File: src/rtl/run_result_tx.sv
// Run controller and result transmitter: releases the CPU on start, times the run, then streams
// HDR, status, count[31:0] (MSB first), ret byte (+ XOR checksum when RUN_RESULT_CHECKSUM_EN is defined).
module run_result_tx #(
  parameter logic [63:0] MAX_CYCLES = 64'd500000,
  parameter logic [7:0]  HDR_BYTE   = 8'hA5
) (
  input  logic        clk,
  input  logic        rst_n,
  input  logic        start,
  input  logic        isHalt,
  input  logic [15:0] ret_val,
  output logic        cpu_run,
  output logic [7:0]  tx_data,
  output logic        tx_valid,
  input  logic        tx_ready,
  output logic        busy,
  output logic        done
);
`ifdef RUN_RESULT_CHECKSUM_EN
  localparam logic [2:0] LAST_IDX = 3'd7;
`else
  localparam logic [2:0] LAST_IDX = 3'd6;
`endif

  typedef enum logic [1:0] {IDLE, RUN, SEND} state_t;
  typedef struct packed {
    logic [7:0]  status;
    logic [31:0] cnt;
    logic [7:0]  ret;
  } result_t;

  state_t      state, state_nxt;
  logic [31:0] count;
  result_t     lat;
  logic [2:0]  idx, idx_n;
  logic        halt_hit, tmo_hit, tx_fire, last_byte;
  logic [7:0]  nxt_byte;
  logic        unused_ret_hi;

  assign unused_ret_hi = ^ret_val[15:8];
  assign cpu_run   = (state == RUN);
  assign busy      = (state != IDLE);
  assign tx_fire   = tx_valid && tx_ready;
  assign last_byte = (idx == LAST_IDX);
  assign idx_n     = idx + 3'd1;

  always_ff @(posedge clk or negedge rst_n) begin
    if (!rst_n) state <= IDLE;
    else        state <= state_nxt;
  end

  // Count is zero-extended so an oversized MAX_CYCLES simply never matches.
  always_comb begin
    state_nxt = state;
    halt_hit  = 1'b0;
    tmo_hit   = 1'b0;
    case (state)
      IDLE: if (start) state_nxt = RUN;
      RUN: begin
        halt_hit = isHalt;
        tmo_hit  = !isHalt && ({32'd0, count} == MAX_CYCLES);
        if (halt_hit || tmo_hit) state_nxt = SEND;
      end
      SEND: if (tx_fire && last_byte) state_nxt = IDLE;
      default: state_nxt = IDLE;
    endcase
  end

  // Byte presented after the current one is accepted.
  always_comb begin
    nxt_byte = HDR_BYTE;
    case (idx_n)
      3'd1: nxt_byte = lat.status;
      3'd2: nxt_byte = lat.cnt[31:24];
      3'd3: nxt_byte = lat.cnt[23:16];
      3'd4: nxt_byte = lat.cnt[15:8];
      3'd5: nxt_byte = lat.cnt[7:0];
      3'd6: nxt_byte = lat.ret;
`ifdef RUN_RESULT_CHECKSUM_EN
      3'd7: nxt_byte = lat.status ^ lat.cnt[31:24] ^ lat.cnt[23:16] ^
                       lat.cnt[15:8] ^ lat.cnt[7:0] ^ lat.ret;
`endif
      default: nxt_byte = HDR_BYTE;
    endcase
  end

  always_ff @(posedge clk or negedge rst_n) begin
    if (!rst_n) begin
      count    <= '0;
      lat      <= '0;
      idx      <= '0;
      tx_valid <= 1'b0;
      tx_data  <= '0;
      done     <= 1'b0;
    end else begin
      done <= 1'b0;
      case (state)
        IDLE: if (start) count <= '0;
        RUN: begin
          count <= count + 32'd1;
          if (halt_hit || tmo_hit) begin
            lat.status <= halt_hit ? 8'h01 : 8'h02;
            lat.cnt    <= count;
            lat.ret    <= ret_val[7:0];
            idx        <= '0;
            tx_valid   <= 1'b1;
            tx_data    <= HDR_BYTE;
          end
        end
        SEND: if (tx_fire) begin
          if (last_byte) begin
            tx_valid <= 1'b0;
            done     <= 1'b1;
          end else begin
            idx     <= idx_n;
            tx_data <= nxt_byte;
          end
        end
        default: ;
      endcase
    end
  end
endmodule

File: config.mk
export PLATFORM = ihp-sg13g2
export DESIGN_NAME = run_result_tx
export DESIGN_NICKNAME = d
export VERILOG_FILES = /design/src/rtl/run_result_tx.sv
export SDC_FILE = /design/constraint.sdc
export NUM_CORES = 1
export LEC_CHECK = 0
export CORE_AREA = 24 24 205 136
export CTS_CLUSTER_DIAMETER = 150
export CTS_CLUSTER_SIZE = 7
export DETAILED_ROUTE_END_ITERATION = 10
export DIE_AREA = 0 0 229 160
export DONT_BUFFER_PORTS = 1
export PLACE_DENSITY = 0.75
export SLEW_MARGIN = 40
export SYNTH_ARGS = -nofsm -noshare
export SYNTH_HDL_FRONTEND = slang
export SYNTH_SLANG_ARGS = --single-unit
export TNS_END_PERCENT = 50
File: constraint.sdc
create_clock -name clk -period 1.25 [get_ports clk]
set_input_delay 0.1875 -clock clk [delete_from_list [all_inputs] [get_ports clk]]
set_output_delay 0.1875 -clock clk [all_outputs]
set_load 0.05 [all_outputs]
# Word level (Yosys, flattened, before mapping)
# Cells that the tools add are included.
[word_totals]
out_inout_bits = 12
elab_cells = 68
rom_bits = 0
memories = 0
latch_bits = 0
input_bits = 21
reg_bits = 95
ram_bits = 0
[op_classes]
mux = 25
addsub = 2
mul = 0
eq_ne = 17
n_bitwise = 0
shifts = 0
reduce_logical = 15
magnitude_cmp = 0
div = 0
[op_table]
columns = ["op", "n"]
rows = [
  ["$pmux W32 S2", 1],
  ["$pmux W8 S6", 1],
  ["$add A32 B1 Y32 const B", 1],
  ["$eq A32 B19 Y1 const B", 1],
  ["$mux W32", 1],
  ["$mux W8", 3],
  ["$pmux W8 S2", 1],
  ["$eq A3 B3 Y1 const B", 4],
  ["$ne A2 B2 Y1 const B", 5],
  ["$mux W3", 3],
  ["$mux W1", 8],
  ["$mux W2", 4],
  ["$reduce_and A4 Y1", 2],
  ["$eq A3 B2 Y1 const B", 2],
  ["$pmux W2 S3", 1],
  ["$pmux W3 S2", 1],
  ["$reduce_bool A2 Y1", 3],
  ["$ne A2 B1 Y1 const B", 2],
  ["$reduce_and A2 Y1", 2],
  ["$add A3 B1 Y3 const B", 1],
  ["$eq A3 B1 Y1 const B", 1],
  ["$logic_and A1 B1 Y1", 3],
  ["$reduce_and A3 Y1", 1],
  ["$eq A2 B1 Y1 const B", 1],
  ["other kinds (5)", 6],
]

# Longest topological paths before layout
# Gate-level depths: netlist of run 1.
[logic_depth]
ltp_word = 6
depth_mapped = 9
ltp_nobuf = 6

# Worst setup path before layout of run 1
# Ideal clock, no wire load.
[synth_path]
path_type = "register -> register"
from = "reg count[15]"
to = "reg lat[27] in the netlist's numbering"
stages_incl_launch_ff = 8
setup_time_ns = 0.122
slack_ns = -0.110
n_path_buf = 2
required_time_ns = 1.128
synth_period_minus_slack_ns = 1.360
t_arrival_ns = 1.238
cell_sequence = "dfrbpq_1 -> buf_16 -> nand4_1 -> nor4_2 -> nand4_1 -> a21oi_2 -> buf_8 -> mux2_1"
[synth_via]
elab_chain_cells = 5
[synth_lines]
columns = ["item", "line", "text"]
rows = [
  ["from (decl)", "33", "logic [31:0] count;"],
  ["from (signal assigned)", "100", "count <= count + 32'd1;"],
  ["$eq A32 B19 Y1", "61", "tmo_hit = !isHalt && ({32'd0, count} == MAX_CYCLES);"],
  ["$logic_and A1 B1 Y1", "61", ""],
  ["$mux W1", "57", "case (state)"],
  ["$logic_or A1 B1 Y1", "101", "if (halt_hit || tmo_hit) begin"],
  ["$reduce_and A2 Y1 (no source line)", "n/a", ""],
  ["to (decl)", "34", "result_t lat;"],
]
# No other way between the ends.
# A chain may end at the register's enable or synchronous reset.

# Worst setup path in the final report of run 1
[layout_path]
from = "reg count[3]"
to = "reg lat[8] in the netlist's numbering"
# Same word-level chain as after synthesis.

==> out/results.tsv, run 1 <==
metric	value	unit
Filler Cell Count	975	
Critical Path Sink Type	register	
FF/Latch Area	4380	µm²
post-synth top area cell	dfrbpq_1	
drt first pass iters	4	
peak supply drop	17.7	mV
synthesized area	8670	µm²
max-fanout violation count	1	
DRT Metal2 WL	8.42	mm
die footprint	36600	µm²
CP Class	reg -> reg	
CP Data Arrival Time	1.60	ns
Syn Inst Count	453	
Final Hold Viols	3	
YS warnings	1	
RSZ-0062 raised after global routing	yes	
Tap Cells	0	
initial core utilization	45.2	%
Clk Latency, worst-skew pair	0.30	ns
worst-margin pin slew	0.253	ns
GRT Total Usage	6.66	%
CTS tree	done	
clk root buf	buf_8	
Avg Cell Area, Syn	19.1	µm²
path type of the worst min-delay path	in -> async	
Netlist cell types	36	
Post-Syn Nets	474	
largest net degree at the start of global routing	90	
synthesis-stage register bit count	89	
CP Launch Type	register	
via/cell ratio	6.59	
critical path fanouts, max	8	
Metal4 wire len	395	µm
post-synth top area share	50.3	%
Residual DRC	0	
Clock Path Buffers	2	
Die Width	229	µm
routability cong.	0.476	
clk slew on worst S/H paths	0.03	ns
DRT Wirelength	17.8	mm
multi-input logic area	3550	µm²
most common library cell in the layout ignoring fill and taps	buf_1	
Worst R2R Setup Slack	-0.18	ns
CTS Buf Count	17	
power per cell area	1010	nW/µm²
setup ws final	-0.176	ns
Row Count	28	
die height	160	µm
GRT overflow	0	
Post-layout nets	575	
initial antenna violation count	0	
Antenna Violating Nets Remaining	0	
max_cap viols	0	
failing checks	negative hold slack, max-fanout violations, negative setup slack	
Syn-to-layout area delta	17.8	%
Placed Cells	518	
normalized max-slew margin	89.9	%
sequential fraction of the synthesis area	50.3	%
hold_ws	-0.00670	ns
Final setup viols	71	
most frequent cells in the layout	buf_1, dfrbpq_1, mux2_1	
Vias	3723	
Starting DRT DRC Count	258	
Final Skew	0.00655	ns
vias in the first global route	3846	
Sink Count	89	
ANT cells	0	
dpl hpwl	13.1	mm
crit share post-route	114	%
Slew Limit Fails	0	
Core Area	19200	µm²
fraction of layout cells with a size suffix above 1	15.2	%
dominant cells by area after synthesis	dfrbpq_1, mux2_1, buf_8, o21ai_1, buf_16	
Top Ports	33	
min cycle time layout	1.43	ns
H-tree depth	4	
first-pass GRT wire length	27.4	mm
routed wire length per instance	31.4	µm
status	finished, violations left	
Max Freq	701	MHz
final cell count without fillers	565	
Worst Path Required	1.43	ns
PortBufs	0	
Metal3 WL	8.94	mm
Leak	644	nW
## synthesized netlist by cell type
cell type / n
dfrbpq_1: 89
mux2_1: 51
nor2_1: 30
o21ai_1: 30
nand2_1: 29
nand3_1: 22
inv_1: 19
a21oi_1: 17
a22oi_1: 17
buf_1: 16
and2_1: 14
a21o_1: 13
buf_8: 13
nand4_1: 11
nor3_1: 11
nand2b_1: 10
a221oi_1: 6
nor4_2: 6
buf_16: 5
nor4_1: 5
or4_1: 5
xnor2_1: 5
and3_1: 4
nor2b_1: 4
or2_1: 4
buf_4: 3
and2_2: 2
and4_1: 2
buf_2: 2
or2_2: 2
a21oi_2: 1
mux4_1: 1
nand2b_2: 1
nor3_2: 1
or3_1: 1
xor2_1: 1
## state kept, by name, summed over array words and instances (netlist names)
register	count
count	32
idx	3
state	2
tx_data	8
lat	42
done	1
tx_valid	1
## report_power, final
group / internal [mW] / switching (mW) / total [mW]
clock: 1.99 / 0.949 / 2.94
combinational: 1.24 / 1.29 / 2.53
sequential: 4.44 / 0.367 / 4.81
total: 7.67 / 2.60 / 10.3
## critical path: stages, from the launching register on
cell      delay [ns]
dfrbpq_2        0.20
or2_2           0.14
nor4_2          0.20
nand4_1         0.14
buf_2           0.12
a21oi_2         0.10
buf_8           0.10
buf_8           0.07
buf_16          0.07
mux2_1          0.16
## metrics by stage
stage / TNS (ns) / cell area [µm²] / setup WS [ns] / util (%) / total power [mW]
after detailed placement: -9.72 / 8940 / -0.380 / 46.7 / 7.09
final: -8.11 / 10200 / -0.176 / 53.3 / 10.3
after global routing: -13.29 / 10200 / -0.236 / 53.3 / 10.7
after CTS: -7.79 / 10100 / -0.171 / 52.5 / 10.2
after global placement: -4.46 / 8940 / -0.118 / 46.7 / 6.99
after floorplan: -0.585 / 8700 / -0.0172 / - / 6.38
## final cells by class
class,count,area share (%)
repair buffers,121,13.2
clock buffers,23,7.77
flip-flops and latches,89,42.9
inverters,19,1.03
multi-input cells,306,34.8
clock inverters,7,0.373
## layer usage
layer	vias to the layer above	track usage (%)	share of wire [%]
Metal1	1888	-	-
Metal5	-	0	0
Metal4	0	0	2.2
Metal2	1755	14.6	47
Metal3	80	12.2	50
## path summary, 6_finish.rpt
path | endpoint | start | cells after the start
min in group clk | lat[5] | ret_val[5] | 1
hold reg to reg | lat[41] | lat[41] | 2
hold / removal | lat[7] | rst_n | 0
setup / recovery | lat[8] | count[3] | 9
max in group asynchronous | lat[0] | rst_n | 1
setup reg to reg | lat[8] | count[3] | 9
## logic make-up after synthesis
group | synth area share (%)
DFF | 50.3
and+or+nand+nor | 18.0
AOI/OAI and AO/OA | 10.1
buffers and inverters | 9.40
xor gates and xnor gates | 1.01
muxes | 11.1
## what timing repair did
item                       in CTS  in global routing
pin swaps                      18                  7
gates resized for setup        19                 12
setup buffers                  11                  3
hold buffers                    4                  3
hold endpoints to repair        4                  7
setup endpoints to repair      76                 83
Note: power is estimated with default switching activity, not from simulation.
==> inputs of run 2 (changes only) <==
--- a/config.mk
+++ b/config.mk
@@ -5,13 +5,13 @@
 export SDC_FILE = /design/constraint.sdc
 export NUM_CORES = 1
 export LEC_CHECK = 0
-export CORE_AREA = 24 24 205 136
+export CORE_AREA = 24 24 164 167
 export CTS_CLUSTER_DIAMETER = 150
 export CTS_CLUSTER_SIZE = 7
 export DETAILED_ROUTE_END_ITERATION = 10
-export DIE_AREA = 0 0 229 160
+export DIE_AREA = 0 0 188 191
 export DONT_BUFFER_PORTS = 1
-export PLACE_DENSITY = 0.75
+export PLACE_DENSITY = 0.76
 export SLEW_MARGIN = 40
 export SYNTH_ARGS = -nofsm -noshare
 export SYNTH_HDL_FRONTEND = slang
==> run 2 against run 1 <==
Net effect: the run still ends with negative hold slack, max-fanout violations, negative setup slack unresolved; die area shrank 2.0%; non-clock buffer count up 13; power fell by 1.3%; design area rose by 0.52%; critical path type unchanged; highest routed layer is now Metal5.
==> out/results.tsv, run 2 (synthesis gave the netlist of run 1 again) <==
metric	value	unit
status	finished, violations left	
failing checks	negative hold slack, max-fanout violations, negative setup slack	
Antenna Violating Nets Remaining	0	
Top Ports	33	
Finished Core Util	52.5	%
Vias	4059	
routed wire length per instance	30.9	µm
max-fanout violation count	1	
CP max-delay cell	dfrbpq_2	
path type of the worst min-delay path	in -> async	
drt first pass iters	5	
CP Class	reg -> reg	
Clock Path Buffers	2	
PortBufs	0	
fraction of layout cells with a size suffix above 1	16.8	%
number of flip-flops in the largest register	42	
Critical Path Sink Type	register	
CTS tree	done	
Max Freq	725	MHz
Final setup viols	69	
Post-layout nets	588	
H-tree depth	4	
delay-heaviest family, CP	simple AND/OR/NAND/NOR gates	
Filler Cell Count	986	
power per cell area	989	nW/µm²
crit share post-route	110	%
first-pass GRT wire length	27.2	mm
Largest Register	lat	
routability cong.	0.496	
ANT cells	0	
Starting DRT DRC Count	314	
most common library cell in the layout ignoring fill and taps	buf_1	
dpl hpwl	11.9	mm
worst-margin pin slew	0.255	ns
FF/Latch Area	4390	µm²
Residual DRC	0	
critical path fanouts, max	8	
setup ws final	-0.129	ns
initial antenna violation count	0	
clk slew on worst S/H paths	0.03	ns
via/cell ratio	7.01	
DRT Metal2 WL	9.48	mm
Final Hold Viols	1	
Sink Count	89	
Core Area	19500	µm²
clk root buf	buf_8	
Tap Cells	0	
CTS Buf Count	17	
RSZ-0062 raised after global routing	yes	
Metal3 WL	6.85	mm
Metal4 wire len	1.54	mm
peak supply drop	17.4	mV
Die Width	188	µm
GRT Total Usage	6.62	%
Leak	667	nW
Final Cell Area	10300	µm²
max_cap viols	0	
CP Buf/Inv Count	3	
initial core utilization	44.4	%
die footprint	35900	µm²
Syn-to-layout area delta	18.4	%
Worst Path Required	1.42	ns
multi-input logic area	3540	µm²
hold_ws	-0.000413	ns
CP Data Arrival Time	1.55	ns
GRT overflow	0	
vias in the first global route	3860	
CP Launch Type	register	
die height	191	µm
most frequent cells in the layout	buf_1, dfrbpq_1, mux2_1	
biggest regs	lat: 42 flops, count: 32 flops, tx_data: 8 flops	
largest net degree at the start of global routing	90	
critical path cell sequence	or2_2, nor4_2, nand4_1, buf_2, a21oi_2, buf_8, buf_16, mux2_1	
Total Power	10.1	mW
Post-DP Area	8900	µm²
Final Skew	0.00663	ns
Clk Latency, worst-skew pair	0.30	ns
Critical Path Max Stage Delay	0.20	ns
highest routed layer	Metal5	
Row Count	37	
normalized max-slew margin	89.8	%
Slew Limit Fails	0	
min cycle time layout	1.38	ns
DRT Wirelength	17.9	mm
## run 2: cell count changes in the layout (fill, tap and decap cells not counted), moves of 5 or more
cell,previous run,this run
dfrbpq_1,80,74
buf_2,17,22
dlygate4sd3_1,7,2
dfrbpq_2,9,15
buf_1,81,96
## run 2: per-stage QoR
stage	instances	setup WS, ns	setup TNS, ns	hold slack (ns)
final	579	-0.129	-4.98	-0.000413
after global routing	579	-0.190	-9.56	0.00396
after CTS	573	-0.0988	-3.39	0.00264
after detailed placement	519	-0.101	-2.45	0.297
after global placement	519	-0.0537	-0.624	0.285
after floorplan	453	-0.0172	-0.585	0.273
## run 2: worst paths after layout
check                           start         to  cells past startpoint  slack (ns)
max                          count[3]    lat[38]                      8       -0.13
min                             rst_n   state[1]                      0     -0.0004
max reg2reg                  count[3]    lat[38]                      8       -0.13
min reg2reg                   lat[36]    lat[36]                      1        0.32
max in group asynchronous       rst_n  count[22]                      0        1.19
min in group clk           ret_val[7]     lat[7]                      1        0.02
## run 2: final cells by class
type	instances	share of cell area [%]
Clock inverter	7	0.371
Sequential cell	89	42.8
Clock buffer	24	7.80
Multi-Input combinational cell	306	34.5
Inverter	19	1.03
Timing Repair Buffer	134	13.5
## run 2: repair_timing
| item | 4_1_cts | 5_1_grt |
|---|---|---|
| pin swaps | 25 | 14 |
| endpoints found under the setup margin | 65 | 80 |
| gates resized for setup | 37 | 14 |
| hold endpoints to repair | 0 | 2 |
| hold buffers | 0 | 2 |
| setup buffers | 24 | 9 |
## run 2: power by group
group          switching, mW  internal [mW]
Sequential             0.370           4.45
Combinational           1.24           1.14
Clock                  0.945           1.99
Total                   2.56           7.59
## run 2: routing by layer
layer   vias up  track usage [%]
Metal1     1916                -
Metal2     1913             18.5
Metal3      228             8.79
Metal4        2            0.500
Metal5        -                0
==> inputs of run 3 (changes only) <==
--- a/config.mk
+++ b/config.mk
@@ -11,7 +11,7 @@
 export DETAILED_ROUTE_END_ITERATION = 10
 export DIE_AREA = 0 0 188 191
 export DONT_BUFFER_PORTS = 1
-export PLACE_DENSITY = 0.76
+export PLACE_DENSITY = 0.73
 export SLEW_MARGIN = 40
 export SYNTH_ARGS = -nofsm -noshare
 export SYNTH_HDL_FRONTEND = slang
==> constraint.sdc (replaced) <==
create_clock -name clk -period 1.7 [get_ports clk]
set_input_delay 0.255 -clock clk [delete_from_list [all_inputs] [get_ports clk]]
set_output_delay 0.255 -clock clk [all_outputs]
set_load 0.05 [all_outputs]
==> run 3 against run 2 <==
Net effect: the run ends with max-fanout violations unresolved; first-iteration DRC count fell by 16%; register-to-register slack improved by 0.29 ns; critical path depth fell by 1; largest cell class unchanged; highest routed layer is now Metal4.
==> out/results.tsv, run 3 (synthesis gave the netlist of run 1 again) <==
metric	value	unit
Largest Register	lat	
path type of the worst min-delay path	in -> async	
hold_buf cts	0	
failing checks	max-fanout violations	
Post-DP Area	8330	µm²
peak supply drop	7.85	mV
Worst Path Required	1.88	ns
Setup TNS	0	ns
Post-CTS Resized	0	
RSZ-0062 raised after global routing	no	
Core Area	19500	µm²
Syn-to-layout area delta	5.21	%
ANT cells	0	
most frequent cells in the layout	dfrbpq_1, mux2_1, buf_1	
critical path fanouts, max	8	
Final Hold Viols	0	
GRT Total Usage	5.65	%
H-tree depth	4	
highest routed layer	Metal4	
Row Count	37	
Sink Count	89	
most common library cell in the layout ignoring fill and taps	dfrbpq_1	
Clk Latency, worst-skew pair	0.30	ns
number of flip-flops in the largest register	42	
power per cell area	765	nW/µm²
worst-margin pin slew	0.389	ns
min cycle time layout	1.54	ns
initial core utilization	44.4	%
vias in the first global route	3417	
PortBufs	0	
dpl hpwl	10.8	mm
CP Data Arrival Time	1.71	ns
Leak	710	nW
die footprint	35900	µm²
Metal4 wire len	583	µm
largest net degree at the start of global routing	90	
CTS Buf Count	17	
Metal3 WL	6.25	mm
die height	191	µm
Tap Cells	0	
Critical Path Sink Type	register	
Placed Cells	464	
first-pass GRT wire length	23.4	mm
drt first pass iters	4	
crit share post-route	90.3	%
GRT overflow	0	
status	finished, violations left	
routed wire length per instance	30.1	µm
CP Class	reg -> reg	
final cell count without fillers	488	
Final setup viols	0	
biggest regs	lat: 42 flops, count: 32 flops, tx_data: 8 flops	
max_cap viols	0	
Final Skew	0.00670	ns
routability cong.	0.508	
Antenna Violating Nets Remaining	0	
CTS tree	done	
via/cell ratio	7.02	
Die Width	188	µm
Residual DRC	0	
CP Launch Type	register	
Post-layout nets	504	
fraction of layout cells with a size suffix above 1	7.58	%
Top Ports	33	
Vias	3427	
Max Freq	651	MHz
max-fanout violation count	1	
DRT Metal2 WL	7.87	mm
clk root buf	buf_8	
Starting DRT DRC Count	265	
Clock Path Buffers	2	
Slew Limit Fails	0	
Post-CTS Repair Setup Buffers	0	
DRT Wirelength	14.7	mm
clk slew on worst S/H paths	0.03	ns
initial antenna violation count	0	
normalized max-slew margin	84.5	%
Final Cell Area	9120	µm²
## run 3: layout make-up
class | instances | area, µm²
repair buffers | 50 | 376
flip-flops and latches | 89 | 4360
clock buffers | 17 | 749
inverters | 19 | 103
clock inverters | 7 | 38.1
multi-input cells | 306 | 3490
fillers | 1096 | 10400
## run 3: layer usage
layer   vias to the layer above  track usage (%)
Metal1                     1730                -
Metal2                     1596             14.9
Metal3                      101             8.53
Metal4                        0                0
Metal5                        -                0
## run 3: final timing paths
path	startpoint	slack, ns	endpoint	depth (start not counted)
min in group clk	ret_val[0]	0.09	lat[0]	1
max reg2reg	count[8]	0.16	lat[18]	7
min	rst_n	0.07	tx_data[7]	0
max	count[8]	0.16	lat[18]	7
min reg2reg	lat[41]	0.30	lat[41]	2
max in group asynchronous	rst_n	1.58	count[17]	0
## run 3: worst max-delay path, cell delays in order, from the launching register on
cell,delay [ns]
dfrbpq_1,0.28
nand2b_1,0.12
nor4_2,0.18
nand4_1,0.19
a21oi_2,0.13
buf_2,0.17
buf_2,0.17
mux2_1,0.18
## run 3: stage by stage
stage	setup slack (ns)	hold slack, ns	total power, mW	utilization (%)
final	0.165	0.0672	6.98	46.7
after global routing	0.0363	0.0488	7.24	46.7
after CTS	0.174	0.0658	6.99	46.7
after detailed placement	0.208	0.294	4.92	42.6
after global placement	0.232	0.283	4.88	42.6
after floorplan	0.340	0.273	4.68	-
## run 3: power by group
part	internal (mW)	switching, mW
Sequential	3.26	0.299
Clock	1.42	0.647
Combinational	0.587	0.762
